### src/rtl/wb_port_arbiter_if.sv
// Bus bundle for the register-file write-port arbiter: WriteBack request,
// long-latency result handshake, register-file write port and status outputs.
interface wb_port_arbiter_if #(
    parameter int M     = 32,
    parameter int N     = 5,
    parameter int DEPTH = 2
);
    localparam int CW = $clog2(DEPTH + 1);

    logic              regWriteW;
    logic [N-1:0]      writeRW;
    logic [M-1:0]      resultW;
    logic              llValid;
    logic [N-1:0]      llDest;
    logic [M-1:0]      llData;
    logic              llReady;
    logic              rfWE;
    logic [N-1:0]      rfWA;
    logic [M-1:0]      rfWD;
    logic              stallReq;
    logic [(1<<N)-1:0] pendMask;
    logic [CW-1:0]     count;

    modport slave (
        input  regWriteW, writeRW, resultW, llValid, llDest, llData,
        output llReady, rfWE, rfWA, rfWD, stallReq, pendMask, count
    );

    modport master (
        output regWriteW, writeRW, resultW, llValid, llDest, llData,
        input  llReady, rfWE, rfWA, rfWD, stallReq, pendMask, count
    );
endinterface

### src/rtl/wb_port_arbiter.sv
// Shares the register-file write port between WriteBack (priority) and an
// in-order FIFO of long-latency results; requests a stall when the head starves.
module wb_port_arbiter #(
    parameter int M      = 32,
    parameter int N      = 5,
    parameter int DEPTH  = 2,
    parameter int STARVE = 4
) (
    input  logic              CLK,
    input  logic              RSTn,
    wb_port_arbiter_if.slave  bus
);
    localparam int CW = $clog2(DEPTH + 1);
    localparam int PW = (DEPTH > 1) ? $clog2(DEPTH) : 1;
    localparam int WW = $clog2(STARVE + 1);
    localparam int RN = 1 << N;

    logic [N-1:0]     dest_r [DEPTH];
    logic [M-1:0]     data_r [DEPTH];
    logic [DEPTH-1:0] valid_r;
    logic [PW-1:0]    rd_ptr_r;
    logic [PW-1:0]    wr_ptr_r;
    logic [CW-1:0]    count_r;
    logic [WW-1:0]    wait_r;
    logic             stall_r;

    logic             wb_eff_s;
    logic             ready_s;
    logic             push_s;
    logic             pop_s;
    logic             rfwe_s;
    logic [N-1:0]     rfwa_s;
    logic [M-1:0]     rfwd_s;
    logic [CW-1:0]    count_nxt_s;
    logic [WW-1:0]    wait_nxt_s;
    logic [RN-1:0]    pend_s;

    function automatic logic [PW-1:0] ptr_inc(input logic [PW-1:0] p);
        return (p == PW'(DEPTH - 1)) ? {PW{1'b0}} : p + PW'(1);
    endfunction

    // Grant: WriteBack wins, otherwise the FIFO head uses the idle slot.
    // Everything is gated by RSTn so the port is silent while reset is held.
    always_comb begin
        wb_eff_s = bus.regWriteW && (bus.writeRW != {N{1'b0}});
        ready_s  = RSTn && (count_r < CW'(DEPTH));
        push_s   = bus.llValid && ready_s && (bus.llDest != {N{1'b0}});
        pop_s    = RSTn && !wb_eff_s && (count_r != {CW{1'b0}});
        rfwe_s   = 1'b0;
        rfwa_s   = {N{1'b0}};
        rfwd_s   = {M{1'b0}};
        if (!RSTn) begin
            rfwe_s = 1'b0;
        end else if (wb_eff_s) begin
            rfwe_s = 1'b1;
            rfwa_s = bus.writeRW;
            rfwd_s = bus.resultW;
        end else if (count_r != {CW{1'b0}}) begin
            rfwe_s = 1'b1;
            rfwa_s = dest_r[rd_ptr_r];
            rfwd_s = data_r[rd_ptr_r];
        end else begin
            rfwe_s = 1'b0;
        end
    end

    // Next occupancy and head wait counter (saturating, cleared on pop or empty).
    always_comb begin
        count_nxt_s = count_r;
        wait_nxt_s  = wait_r;
        if (push_s && !pop_s) begin
            count_nxt_s = count_r + CW'(1);
        end else if (pop_s && !push_s) begin
            count_nxt_s = count_r - CW'(1);
        end else begin
            count_nxt_s = count_r;
        end
        if (pop_s || (count_r == {CW{1'b0}})) begin
            wait_nxt_s = {WW{1'b0}};
        end else if (wait_r < WW'(STARVE)) begin
            wait_nxt_s = wait_r + WW'(1);
        end else begin
            wait_nxt_s = wait_r;
        end
    end

    // Pending-destination mask: OR of one-hot destinations over valid slots.
    always_comb begin
        pend_s = {RN{1'b0}};
        for (int i = 0; i < DEPTH; i++) begin
            pend_s = pend_s | (valid_r[i] ? ({{(RN-1){1'b0}}, 1'b1} << dest_r[i]) : {RN{1'b0}});
        end
    end

    // FIFO storage, pointers and occupancy; push and pop never hit the same slot.
    always_ff @(posedge CLK or negedge RSTn) begin
        if (!RSTn) begin
            for (int i = 0; i < DEPTH; i++) begin
                dest_r[i] <= {N{1'b0}};
                data_r[i] <= {M{1'b0}};
            end
            valid_r  <= {DEPTH{1'b0}};
            rd_ptr_r <= {PW{1'b0}};
            wr_ptr_r <= {PW{1'b0}};
            count_r  <= {CW{1'b0}};
        end else begin
            if (pop_s) begin
                valid_r[rd_ptr_r] <= 1'b0;
                rd_ptr_r          <= ptr_inc(rd_ptr_r);
            end
            if (push_s) begin
                dest_r[wr_ptr_r]  <= bus.llDest;
                data_r[wr_ptr_r]  <= bus.llData;
                valid_r[wr_ptr_r] <= 1'b1;
                wr_ptr_r          <= ptr_inc(wr_ptr_r);
            end
            count_r <= count_nxt_s;
        end
    end

    // Starvation tracking; the stall flag mirrors a saturated wait counter.
    always_ff @(posedge CLK or negedge RSTn) begin
        if (!RSTn) begin
            wait_r  <= {WW{1'b0}};
            stall_r <= 1'b0;
        end else begin
            wait_r  <= wait_nxt_s;
            stall_r <= (wait_nxt_s == WW'(STARVE));
        end
    end

    assign bus.llReady  = ready_s;
    assign bus.rfWE     = rfwe_s;
    assign bus.rfWA     = rfwa_s;
    assign bus.rfWD     = rfwd_s;
    assign bus.stallReq = stall_r;
    assign bus.pendMask = pend_s;
    assign bus.count    = count_r;
endmodule

### src/flat_wrapper.sv
// flat-port wrapper written by rule: the top's interface ports become plain ports
module wb_port_arbiter_flat 
#(
    parameter int M      = 32,
    parameter int N      = 5,
    parameter int DEPTH  = 2,
    parameter int STARVE = 4
)
  (CLK, RSTn, bus_regWriteW, bus_writeRW, bus_resultW, bus_llValid, bus_llDest, bus_llData, bus_llReady, bus_rfWE, bus_rfWA, bus_rfWD, bus_stallReq, bus_pendMask, bus_count);
  wb_port_arbiter_if #(.M(M), .N(N), .DEPTH(DEPTH)) bus_i ();
  input  logic CLK;
  input  logic RSTn;
  input wire logic [$bits(bus_i.regWriteW)-1:0] bus_regWriteW;
  input wire logic [$bits(bus_i.writeRW)-1:0] bus_writeRW;
  input wire logic [$bits(bus_i.resultW)-1:0] bus_resultW;
  input wire logic [$bits(bus_i.llValid)-1:0] bus_llValid;
  input wire logic [$bits(bus_i.llDest)-1:0] bus_llDest;
  input wire logic [$bits(bus_i.llData)-1:0] bus_llData;
  output wire logic [$bits(bus_i.llReady)-1:0] bus_llReady;
  output wire logic [$bits(bus_i.rfWE)-1:0] bus_rfWE;
  output wire logic [$bits(bus_i.rfWA)-1:0] bus_rfWA;
  output wire logic [$bits(bus_i.rfWD)-1:0] bus_rfWD;
  output wire logic [$bits(bus_i.stallReq)-1:0] bus_stallReq;
  output wire logic [$bits(bus_i.pendMask)-1:0] bus_pendMask;
  output wire logic [$bits(bus_i.count)-1:0] bus_count;
  assign bus_i.regWriteW = bus_regWriteW;
  assign bus_i.writeRW = bus_writeRW;
  assign bus_i.resultW = bus_resultW;
  assign bus_i.llValid = bus_llValid;
  assign bus_i.llDest = bus_llDest;
  assign bus_i.llData = bus_llData;
  assign bus_llReady = bus_i.llReady;
  assign bus_rfWE = bus_i.rfWE;
  assign bus_rfWA = bus_i.rfWA;
  assign bus_rfWD = bus_i.rfWD;
  assign bus_stallReq = bus_i.stallReq;
  assign bus_pendMask = bus_i.pendMask;
  assign bus_count = bus_i.count;
  wb_port_arbiter #(.M(M), .N(N), .DEPTH(DEPTH), .STARVE(STARVE)) u_core (.CLK(CLK), .RSTn(RSTn), .bus(bus_i));
endmodule
### config.mk
export PLATFORM = asap7
export DESIGN_NAME = wb_port_arbiter_flat
export DESIGN_NICKNAME = d
export VERILOG_FILES = /design/src/rtl/wb_port_arbiter_if.sv /design/src/rtl/wb_port_arbiter.sv /design/src/flat_wrapper.sv
export SDC_FILE = /design/constraint.sdc
export NUM_CORES = 1
export LEC_CHECK = 0
export BUFFER_PORTS_ARGS = -buffer_cell BUFx2_ASAP7_75t_R
export CAP_MARGIN = 15
export CORE_ASPECT_RATIO = 0.6
export CORE_MARGIN = 3
export CORE_UTILIZATION = 35
export CORNER = BC
export DETAILED_ROUTE_END_ITERATION = 8
export PLACE_DENSITY = 0.57
export SLEW_MARGIN = 10
export SYNTH_ARGS = -nofsm -noshare
export SYNTH_HDL_FRONTEND = slang
export SYNTH_SLANG_ARGS = --single-unit
### constraint.sdc
# times in ps, capacitances in fF
create_clock -name CLK -period 220 [get_ports CLK]
set_input_delay 11 -clock CLK [delete_from_list [all_inputs] [get_ports CLK]]
set_output_delay 11 -clock CLK [all_outputs]
set_load 2 [all_outputs]
# [Word-level counts from Yosys, hierarchy flattened]
# Index checks and enable logic that the tools add are counted.
# W data, S select, Z words.
[totals] latchBits=0 wordCells=88 reg_bits=84 rom_bits=0 memories=0 input_bits=78 ram_bits=0
[classes] bitwise=6 n_lt_le_gt_ge=9 n_addsub=5 n_eq_ne=1 shift=2 reduce_logical=20 mux=35 multipliers=0 div=0
[ops] op="$mux W32" count=9
[ops] op="$bwmux W64" count=1
[ops] op="$shl A1 B5 Y32 const A" count=2
[ops] op="$mux W5" count=7
[ops] op="$demux W32 S1" count=1
[ops] op="$or A32 B32 Y32" count=1
[ops] op="$logic_and A1 B1 Y1" count=11
[ops] op="$bwmux W10" count=1
[ops] op="$reduce_bool A5 Y1" count=2
[ops] op="$mux W2" count=4
[ops] op="$mux W1" count=7
[ops] op="$mux W3" count=2
[ops] op="$demux W5 S1" count=1
[ops] op="$ge A2 B2 Y1 const B" count=2
[ops] op="$lt A1 B2 Y1 const B" count=2
[ops] op="$not A1 Y2" count=2
[ops] op="$reduce_bool A2 Y1" count=2
[ops] op="$add A3 B1 Y3 const B" count=1
[ops] op="$eq A3 B3 Y1 const B" count=1
[ops] op="$logic_not A1 Y1" count=3
[ops] op="$lt A3 B3 Y1 const B" count=1
[ops] op="$add A1 B1 Y1 const B" count=2
[ops] op="$add A2 B1 Y2 const B" count=1
[ops] op="$and A2 B2 Y2" count=1
[ops] op="other kinds (9)" count=11

# [Depth between registers and ports, before layout]
# Gate-level depths: netlist of the first run.
[depth] word_depth=9 mapped_depth=7 depth_no_buf=4

# [Least setup slack after synthesis of the first run]
# Ideal clock, no wire load.
[synth_path] path_type="reg2out" start="register u_core.rd_ptr_r" end="output bus_rfWD[12]" n_path_buf=2 slack_ps=46.1 t_required_ps=209.0 stages_incl_launch_ff=7 arrival_time_ps=162.9 path_cell_list="DFFASRHQNx1 -> INVx1 -> BUFx3 -> BUFx2 -> NAND2x1 -> OA211x2 -> OA22x2"
[synth_via] elab_chain_cells=7
[synth_rtl] element="start: declaration" line_no="wb_port_arbiter.sv:21" rtl="logic [PW-1:0] rd_ptr_r;"
[synth_rtl] element="start signal: assignment" line_no="wb_port_arbiter.sv:103" rtl="rd_ptr_r <= {PW{1'b0}};"
[synth_rtl] element="start signal: assignment" line_no="wb_port_arbiter.sv:109" rtl="rd_ptr_r <= ptr_inc(rd_ptr_r);"
[synth_rtl] element="$not A1 Y2 (not written as such)" line_no="wb_port_arbiter.sv:61" rtl="rfwd_s = data_r[rd_ptr_r];"
[synth_rtl] element="$mux W32 (not written as such) (3 in series)" line_no="wb_port_arbiter.sv:61"
[synth_rtl] element="$mux W32" line_no="wb_port_arbiter.sv:58" rtl="end else if (count_r != {CW{1'b0}}) begin"
[synth_rtl] element="$mux W32" line_no="wb_port_arbiter.sv:54" rtl="end else if (wb_eff_s) begin"
[synth_rtl] element="$mux W32" line_no="wb_port_arbiter.sv:52" rtl="if (!RSTn) begin"
[synth_rtl] element="end: declaration" line_no="flat_wrapper.sv:22" rtl="output wire logic [$bits(bus_i.rfWD)-1:0] bus_rfWD;"
# Every way passes these cells. The select of a mux whose other input is x is not followed.

# [Worst setup path after layout of the first run]
[layout_path] start="register u_core.count_r[0], in the netlist u_core.bus.count[0]" end="output bus_rfWD[9]"
[layout_via] elab_chain_cells=4
[layout_rtl] element="start: declaration" line_no="wb_port_arbiter.sv:23" rtl="logic [CW-1:0] count_r;"
[layout_rtl] element="start signal: assignment" line_no="wb_port_arbiter.sv:105" rtl="count_r <= {CW{1'b0}};"
[layout_rtl] element="start signal: assignment" line_no="wb_port_arbiter.sv:117" rtl="count_r <= count_nxt_s;"
[layout_rtl] element="$reduce_bool A2 Y1" line_no="wb_port_arbiter.sv:58"
[layout_rtl] element="$mux W32" line_no="wb_port_arbiter.sv:58"
[layout_rtl] element="$mux W32" line_no="wb_port_arbiter.sv:54"
[layout_rtl] element="$mux W32" line_no="wb_port_arbiter.sv:52"
# Every way passes these cells.

==> results of run 1 <==
==> state kept, by name (all words and copies together) (netlist names) <==
register / count
u_core.data_r: 64
u_core.bus.stallReq: 1
u_core.wait_r: 3
u_core.valid_r: 2
u_core.bus.count: 2
u_core.wr_ptr_r: 1
u_core.dest_r: 10
u_core.rd_ptr_r: 1
==> worst min-delay path: stages <==
cell	delay, ps
BUFx2	16
BUFx2	19
BUFx6f	21
==> metal layers <==
| metal | part of all wire (%) | routed length (um) | GRT usage [%] |
|---|---|---|---|
| M2 | 36 | 869 | 14.2 |
| M3 | 42 | 1020 | 11.3 |
| M4 | 14 | 339 | 3.63 |
| M5 | 7.3 | 176 | 2.81 |
| M6 | 0 | 0 | 0 |
| M7 | 0 | 0 | 0 |
==> cell families (layout without fill, tap and decap cells) <==
| kind of cell | count (synthesis) | after routing | share of synthesized area, % |
|---|---|---|---|
| compound gates | 188 | 188 | 28.5 |
| buf+inv | 91 | 361 | 8.14 |
| other cells | 1 | 84 | 0.0590 |
| flops | 84 | 84 | 43.0 |
| xor+xnor | 5 | 5 | 1.08 |
| simple gates | 160 | 160 | 19.2 |
==> synthesized netlist by cell type <==
cell,instances
BUFx12f,2
AO21x1,52
OR3x1,4
NAND2x1,41
OR2x2,4
AND3x1,27
XOR2x2,1
BUFx6f,5
AOI211x1,1
BUFx3,8
INVx1,51
AO32x1,32
TIEHIx1,1
DFFASRHQNx1,84
INVx2,1
OA21x2,4
AOI21x1,2
BUFx2,23
OA22x2,37
NAND2x2,2
AO21x2,23
XNOR2x2,4
OA211x2,37
NOR2x1,40
AND2x4,1
AND2x2,39
OR5x1,2
BUFx4f,1
==> area by class of cell <==
| type | instances | area [sq um] | area share (%) |
|---|---|---|---|
| clock buffer | 12 | 1.40 | 1.36 |
| inverter | 52 | 2.29 | 2.22 |
| timing repair buffer | 293 | 24.7 | 23.9 |
| tie | 84 | 3.67 | 3.57 |
| sequential | 84 | 31.8 | 30.9 |
| multi-input combinational | 353 | 36.4 | 35.4 |
| tap | 80 | 2.33 | 2.26 |
| clock inverter | 4 | 0.379 | 0.368 |
==> worst paths after layout <==
check                                           startpoint                            end  slack [ps]  depth (start not counted)
hold / removal                                        RSTn   u_core.dest_r[8]$_DFFE_PN0P_          -3                          3
hold reg to reg                u_core.valid_r[1]$_DFF_PN0_    u_core.valid_r[1]$_DFF_PN0_          47                          2
max in group asynchronous                             RSTn  u_core.data_r[35]$_DFFE_PN0P_         154                          3
min in group CLK                             bus_llData[8]   u_core.data_r[8]$_DFFE_PN0P_           7                          4
setup reg to reg           u_core.bus.count[1]$_DFFE_PN0P_  u_core.data_r[24]$_DFFE_PN0P_           4                          7
setup / recovery           u_core.bus.count[0]$_DFFE_PN0P_                    bus_rfWD[9]          -5                          6
==> stage by stage <==
stage          instances  instance area [sq um]  setup WS (ps)  utilization [%]  total power, mW
2_1_floorplan        612                   77.7           46.1                -             2.59
3_3_place_gp         821                   89.1           38.2             44.0             2.92
3_5_place_dp         821                   89.1           36.4             44.0             2.93
4_1_cts              953                    101          -4.09             50.0             3.58
5_1_grt              962                    103          -12.1             50.9             3.80
6_report             962                    103          -4.84             50.9             3.67
==> repair_timing <==
action / in CTS / in global routing
resized for setup: 63 / 20
endpoints found under the setup margin: 45 / 51
setup buffers: 3 / 6
pin swaps: 3 / 1
endpoints found under the hold margin: 80 / 3
cloned: 2 / 0
hold buffers: 111 / 3
==> power by group <==
part | switching (mW) | internal [mW] | leakage [nW]
logic | 0.963 | 1.14 | 44.1
clock network | 0.214 | 0.168 | 1.40
registers | 0.219 | 0.970 | 9.64
total | 1.40 | 2.27 | 55.1
==> results.md, run 1 <==
- Status: complete, but fails checks
- Failing checks: hold timing, setup timing
- Setup TNS: -83.8 ps
- Clk sinks: 84
- Pwr/cell area: 35,600 nW/um^2
- Final Hold Viols: 2
- Drt first pass iters: 4
- Leakage Power: about 55 nW
- Fillers: about 1.1k
- H-tree Lvls: 3
- Initial Util: a little over a third
- Root Buffer: BUFx4
- Hold Path Class: input pin to async pin
- Share of layout cells above drive strength 1: between 50% and 60%
- Commonest non-fill, non-tap cell in the layout: BUFx2
- Yosys top cell by area: DFFASRHQNx1
- Worst ir drop on vdd: between 9 and 10 mV
- Crit path top cell by count: BUFx6f
- Fin crit period: ~220 ps
- CP Capture Type: primary output
- Setup crit start kind: register
- Post-Syn Area per Cell: approximately 0.14 sq um
- Fin crit share: 102%
- Final Setup Violations: 35
- Die footprint: approximately 430 sq um
- CTS tree: built
- Syn Std Cell Area: between 70 and 80 sq um
- CP cell instances: AND2x4, NOR2x2, BUFx6f, OA211x2, OA22x2, BUFx6f
- Synth top area cells: DFFASRHQNx1 (43%), OA22x2 (7.3%), AO21x1 (6.1%), OA211x2 (5.8%), AO32x1 (5.0%)
- Via Count: a little under 7k
- GP Congestion: between 0.5 and 0.6
- Max Slew Vio Count: 0
- Number of global-route vias before repair: roughly 6.2k
- I/O pin count: ~150
- Largest net degree at the start of global routing: just under 80
- Clock-pin slew on the worst setup and hold paths: approximately 22 ps
- Mean number of vias per cell: 7.12
- Antenna cell count: 0
- Worst-margin pin slew: around 210 ps
- Height of the die: roughly 17 um
- WP buf/inv: 2
- Data required, critical path: about 210 ps
- Area grow syn2layout: 39.0%
- Number of buffers created by CTS: 9
- HPWL after DPL: about 1700 um
- Max clock buf depth: 2
- Synthesized flop and latch total: 84
- Yosys Warn Count: 1
- Antenna Nets Post-Route: 0
- Buffers on Ports: 151
- RSZ-0062 raised after global routing: yes
- Most frequent cells in the layout: BUFx2 (229), DFFASRHQNx1 (84), TIEHIx1 (84), AO21x1 (52), INVx1 (51)
- Synth top area share: a little over two fifths
- Fmax: 4450 MHz
- DR DRC count: 0
- CP Data Arrival Time: between 200 and 250 ps
- Slowest-stage cell, CP: DFFASRHQNx1
- Clock Skew: around 3.2 ps
- Syn Inst Count: between 500 and 600
- Layout net count: between 900 and 1k
- Crit path kind: register to primary output
- Final WL: between 2000 and 2500 um
- Initial drt markers: 222
- Post-synth cell types: 28
- Crit-path max cell delay: about 47 ps
- Setup ws final: -4.84 ps
- Seq/Total Area, Yosys: 43.0%
- Crit path max fanout: 10
- Core area: slightly above 200 sq um
- Slew HR: a little over a third
- Hold Worst Slack: -3.36 ps
- DIE WIDTH: between 20 and 25 um
- First-pass GRT wire length: 3560 um
- CP delay by family, top: compound AO/OA/AOI/OAI gates
- Clock Latency Late Sink: between 40 and 50 ps
- GR Overflow Total: 0
- Number of max-cap violations: 0
- Avg WL per Cell: approximately 2.5 um
- Total track usage: under 10%
- Rows: 40
No activity file was read; power rests on OpenSTA's default activity.
==> run 2, diff against run 1 <==
--- a/config.mk
+++ b/config.mk
@@ -12,7 +12,9 @@
 export CORE_UTILIZATION = 35
 export CORNER = BC
 export DETAILED_ROUTE_END_ITERATION = 8
+export GPL_TIMING_DRIVEN = 0
 export PLACE_DENSITY = 0.57
+export SETUP_SLACK_MARGIN = 15.0
 export SLEW_MARGIN = 10
 export SYNTH_ARGS = -nofsm -noshare
 export SYNTH_HDL_FRONTEND = slang
==> run 2 against run 1 <==
The run ends with setup timing unresolved. Critical endpoint is now bus_rfWD[7]. Die area did not move. Total power rose by 5.5%. Register-to-register slack improved by 18 ps. Maximum frequency fell by 2.7%. Flip-flop and latch count did not move. Wire length rose by 9.7%. Final cell count rose by 3.2%. Sequential power barely moved. Clock skew fell by 0.15 ps. Clock power rose by 7.6%. Worst hold slack improved by 5.7 ps.
==> results.md, run 2 (same netlist as run 1, synthesis figures left out) <==
- Fin area: ~110 sq um
- Largest net degree at the start of global routing: 39
- Largest registers: u_core.data_r x64, u_core.dest_r x10, u_core.wait_r x3
- H-tree Lvls: 3
- Share of layout cells above drive strength 1: a little under three fifths
- Root Buffer: BUFx4
- Final WL: roughly 2600 um
- Final Hold Viols: 0
- GR Overflow Total: 0
- DR DRC count: 0
- Worst-margin pin slew: roughly 75 ps
- Max clock buf depth: 2
- Worst R2R Path Depth: 7
- Reg-to-Reg End: u_core.data_r[4]$_DFFE_PN0P_
- Crit path kind: register to primary output
- Leakage Power: 59.6 nW
- Critical R2R Launch: u_core.bus.count[1]$_DFFE_PN0P_
- Hold EP: u_core.dest_r[8]$_DFFE_PN0P_
- CP cell instances: AND2x4, NOR2x2, BUFx6f, BUFx4f, OA211x2, OA22x2, BUFx3
- Min-delay src: bus_llDest[3]
- Height of the die: around 17 um
- Data required, critical path: ~210 ps
- Power, Total: 3.87 mW
- Number of global-route vias before repair: 6,441
- Worst hold path stage count: 4
- Fmax: ~4300 MHz
- Max Slew Vio Count: 0
- M3 GRT Util: approximately 12%
- Hold Path Class: input pin to register
- Core area: 202 sq um
- Drt first pass iters: 4
- Fin crit share: 105%
- M2 Usage GRT: around 16%
- Post-Place Worst Slack: -24.5 ps
- Antenna cell count: 0
- Worst reg-to-reg setup slack: approximately 22 ps
- Final Setup Violations: 37
- CP Capture Type: primary output
- DIE WIDTH: 24.8 um
- Fillers: 1,047
- Total track usage: under 10%
- CTS tree: built
- Clock-pin slew on the worst setup and hold paths: 19 ps
- Slew HR: 76.7%
- Antenna Nets Post-Route: 0
- Crit path max fanout: 5
- Worst ir drop on vdd: 8.09 mV
- Setup crit start kind: register
- Clock Skew: between 3 and 4 ps
- Die footprint: roughly 430 sq um
- Crit-path max cell delay: ~46 ps
- GP Congestion: 0.574
- HPWL after DPL: 1950 um
- First-pass GRT wire length: ~3800 um
- Clk sinks: 84
- Setup ws final: -11.1 ps
- Most frequent cells in the layout: BUFx2 (249), DFFASRHQNx1 (84), TIEHIx1 (84), AO21x1 (52), INVx1 (44)
- Commonest non-fill, non-tap cell in the layout: BUFx2
- Buffers on Ports: roughly 150
- Number of buffers created by CTS: 9
- Max reg flops: 64
- Layout net count: between 900 and 1k
- M4 usage: under 10%
- Slowest-stage cell, CP: DFFASRHQNx1
- Via Count: a little over 7k
- DP Area: just over 90 sq um
- Status: complete, but fails checks
- GRT busiest layer: M2
- I/O pin count: around 150
- Fin crit period: around 230 ps
- Fin util: ~53%
- Pwr/cell area: between 30,000 and 40,000 nW/um^2
- Rows: 40
- Clock Latency Late Sink: between 40 and 50 ps
- RSZ-0062 raised after global routing: yes
- Mean number of vias per cell: 7.20
- Biggest register: u_core.data_r
- Failing checks: setup timing
- Initial Util: around 37%
- Number of max-cap violations: 0
- CP Data Arrival Time: between 200 and 250 ps
- Avg WL per Cell: 2.65 um
- Initial drt markers: approximately 220
- Area grow syn2layout: 44.9%
## run 2: cell count changes in the layout (fill, tap and decap cells not counted), sizes merged
cell,delta
INV,-2
BUF,+33
## run 2: where the power goes
| part | leakage [nW] | switching [mW] | internal (mW) |
|---|---|---|---|
| clock network | 1.60 | 0.201 | 0.210 |
| registers | 9.64 | 0.187 | 0.970 |
| logic | 48.3 | 1.06 | 1.25 |
| total | 59.6 | 1.44 | 2.43 |
## run 2: worst max-delay path by stage
stage / from / to / cells past startpoint
after floorplan: u_core.rd_ptr_r$_DFFE_PN0P_ / bus_rfWD[12] / 6
after CTS: u_core.bus.count[1]$_DFFE_PN0P_ / bus_rfWD[10] / 7
after detailed placement: RSTn / bus_rfWD[22] / 9
after global routing: u_core.bus.count[0]$_DFFE_PN0P_ / bus_rfWD[7] / 7
after global placement: RSTn / bus_rfWD[23] / 8
final: u_core.bus.count[0]$_DFFE_PN0P_ / bus_rfWD[7] / 7
## run 2: area by class of cell
type                    instances  area [sq um]  share of cell area, %
tie cells                      84          3.67                   3.42
flip-flops and latches         84          31.8                   29.7
well taps                      80          2.33                   2.17
clock buffers                  14          1.81                   1.68
repair buffers                285          23.9                   22.2
inverters                      52          2.39                   2.23
plain buffers                  39          4.59                   4.28
multi-input cells             353          36.7                   34.2
clock inverters                 2         0.160                  0.149
## run 2: worst max-delay path: cells and delay by family, from the launching register on
| family | cells | cell delay [ps] |
|---|---|---|
| compound gates | 2 | 45 |
| flops | 1 | 46 |
| simple gates | 2 | 28 |
| buf+inv | 3 | 48 |
## run 2: through the flow
stage | TNS [ps] | cells | hold slack [ps]
floorplan | 0 | 612 | -5.90
global placement | -8208 | 843 | 27.2
detailed placement | -457 | 845 | 22.0
CTS | -279 | 984 | 0.165
global route | -594 | 993 | 0.709
finish | -317 | 993 | 2.39
## run 2: layer usage
layer  wire length [um]  up-vias
M3                 1090      629
M5                  215        4
M6                    0        0
M2                  952     3834
M7                    0        -
M1                    -     2536
M4                  376      151
## run 2: what timing repair did
action / 4_1_cts / 5_1_grt
gates cloned: 2 / 2
setup buffers: 8 / 6
gates resized for setup: 76 / 32
hold buffers: 113 / 1
setup endpoints to repair: 66 / 90
hold endpoints to repair: 91 / 2
pin swaps: 14 / 14
==> run 3, diff against run 2 <==
--- a/config.mk
+++ b/config.mk
@@ -9,11 +9,11 @@
 export CAP_MARGIN = 15
 export CORE_ASPECT_RATIO = 0.6
 export CORE_MARGIN = 3
-export CORE_UTILIZATION = 35
+export CORE_UTILIZATION = 45
 export CORNER = BC
 export DETAILED_ROUTE_END_ITERATION = 8
 export GPL_TIMING_DRIVEN = 0
-export PLACE_DENSITY = 0.57
+export PLACE_DENSITY_LB_ADDON = 0.3
 export SETUP_SLACK_MARGIN = 15.0
 export SLEW_MARGIN = 10
 export SYNTH_ARGS = -nofsm -noshare
==> run 3 against run 2 <==
The flow still finishes with violations (setup timing). First-iteration DRC count is 30% higher. Total power is 2.0% lower. Sequential power hardly changed. Clock power is 6.6% lower. Flip-flop and latch count stayed put. Via count is 0.27% lower. Clock skew is 0.81 ps higher. Clock-buffer cell count is 3 lower. Combinational power is 2% lower. Critical endpoint is now bus_rfWD[16].
==> results.md, run 3 (same netlist as run 1, synthesis figures left out) <==
- Initial drt markers: between 200 and 300
- Root Buffer: BUFx4
- Layout net count: 981
- Core area: 156 sq um
- DIE WIDTH: 22.6 um
- Largest registers: u_core.data_r x64, u_core.dest_r x10, u_core.wait_r x3
- I/O pin count: roughly 150
- H-tree Lvls: 3
- Die footprint: ~360 sq um
- Setup crit start kind: register
- Worst ir drop on vdd: 12.8 mV
- Setup ws final: -11.6 ps
- Final Setup Violations: 36
- Mean number of vias per cell: about 7.3
- Largest net degree at the start of global routing: 30
- Max clock buf depth: 2
- Final WL: between 2000 and 2500 um
- Height of the die: 15.9 um
- Share of layout cells above drive strength 1: 54.7%
- CP Data Arrival Time: approximately 220 ps
- Status: complete, but fails checks
- Clk sinks: 84
- Fin area: ~110 sq um
- Top layer in use: M5
- GR Overflow Total: 0
- Via Count: about 7.1k
- Number of global-route vias before repair: approximately 6.5k
- Area grow syn2layout: 43.2%
- Leakage Power: just under 60 nW
- Most frequent cells in the layout: BUFx2 (245), DFFASRHQNx1 (84), TIEHIx1 (84), AO21x1 (52), INVx1 (48)
- Max reg flops: 64
- Critical R2R Launch: u_core.bus.count[1]$_DFFE_PN0P_
- CTS tree: built
- Reg-to-Reg End: u_core.data_r[56]$_DFFE_PN0P_
- WL M2: roughly 800 um
- Fin util: between 60% and 70%
- Crit path max fanout: 5
- DR DRC count: 0
- Initial Util: a little under half
- Pwr/cell area: 35,700 nW/um^2
- Biggest register: u_core.data_r
- Final Hold Viols: 0
- Antenna cell count: 0
- HPWL after DPL: 1860 um
- Data required, critical path: 209 ps
- Number of max-cap violations: 0
- Hold Worst Slack: 2.67 ps
- Hold Path Class: input pin to register
- GP Congestion: about 0.56
- CP Capture Type: primary output
- Crit path kind: register to primary output
- Commonest non-fill, non-tap cell in the layout: BUFx2
- Worst Setup EP: bus_rfWD[16]
- First-pass GRT wire length: 3630 um
- Buffers on Ports: between 150 and 200
- Clock Skew: between 3 and 4 ps
- Drt first pass iters: 4
- Fmax: 4320 MHz
- Worst-margin pin slew: between 90 and 100 ps
- Clock-pin slew on the worst setup and hold paths: ~21 ps
- Clock Latency Late Sink: approximately 49 ps
- Worst reg-to-reg setup slack: between 20 and 25 ps
- Fin crit period: 232 ps
- Setup TNS: -346 ps
- DR WL M4: ~380 um
- Failing checks: setup timing
- M3 wire length: ~1100 um
- Number of buffers created by CTS: 9
- Worst hold path stage count: 4
- DP Area: between 90 and 100 sq um
- Avg WL per Cell: between 2 and 3 um
- CP startpoint: u_core.bus.count[1]$_DFFE_PN0P_
- Max Slew Vio Count: 0
- Fin crit share: 105%
- Antenna Nets Post-Route: 0
- Rows: 35
- Total track usage: between 8 and 9%
- RSZ-0062 raised after global routing: yes
- Worst R2R Path Depth: 7
- Slew HR: 69.6%
## run 3: cell count changes in the layout (fill, tap and decap cells not counted), sizes merged
cell | previous run | this run
BUF | 338 | 330
CKINVDC | 0 | 1
INV | 54 | 56
## run 3: how the worst min path moves through the flow
stage	start	endpoint	slack (ps)
after floorplan	RSTn	u_core.bus.count[0]$_DFFE_PN0P_	-6
after global placement	bus_llData[14]	u_core.data_r[14]$_DFFE_PN0P_	27
after detailed placement	bus_llData[0]	u_core.data_r[32]$_DFFE_PN0P_	27
after CTS	bus_llDest[0]	u_core.dest_r[5]$_DFFE_PN0P_	0.9
after global routing	bus_llDest[0]	u_core.dest_r[5]$_DFFE_PN0P_	0.3
final	bus_llDest[0]	u_core.dest_r[5]$_DFFE_PN0P_	3
## run 3: final cells by class
type	instances	area, sq um
repair buffers	280	23.1
flip-flops and latches	84	31.8
multi-input cells	353	36.4
fillers	767	50.0
well taps	70	2.04
tie cells	84	3.67
inverters	52	2.33
plain buffers	39	4.78
clock buffers	11	1.33
clock inverters	5	0.685
## run 3: where the power goes
group	switching (mW)	internal, mW
Sequential	0.182	0.969
Combinational	1.04	1.22
Clock	0.219	0.166
## run 3: critical path: stages (launching register included)
cell and delay (ps):
DFFASRHQNx1 47, AND2x4 20, NOR2x2 9, BUFx6f 17, BUFx6f 15, OA211x2 26, OA22x2 21, BUFx6f 13
## run 3: through the flow
step,setup WS (ps),total power [mW],instances
final,-11.6,3.79,978
after global routing,-18.4,3.91,978
after CTS,-10.6,3.68,971
after detailed placement,-37.5,2.99,835
after global placement,-97.0,2.96,833
after floorplan,46.1,2.59,612
## run 3: repair_timing
item | in CTS | in global routing
hold endpoints to repair | 101 | 0
setup buffers | 8 | 6
pin swaps | 14 | 6
gates cloned | 1 | 1
resized for setup | 64 | 35
endpoints found under the setup margin | 61 | 90
hold buffers | 111 | 0
## run 3: per-layer routing
metal / global-route usage, % / vias up
M7: 0 / -
M6: 0 / 0
M5: 3.73 / 0
M4: 3.46 / 140
M3: 15.3 / 722
M2: 16.8 / 3747
M1: - / 2526
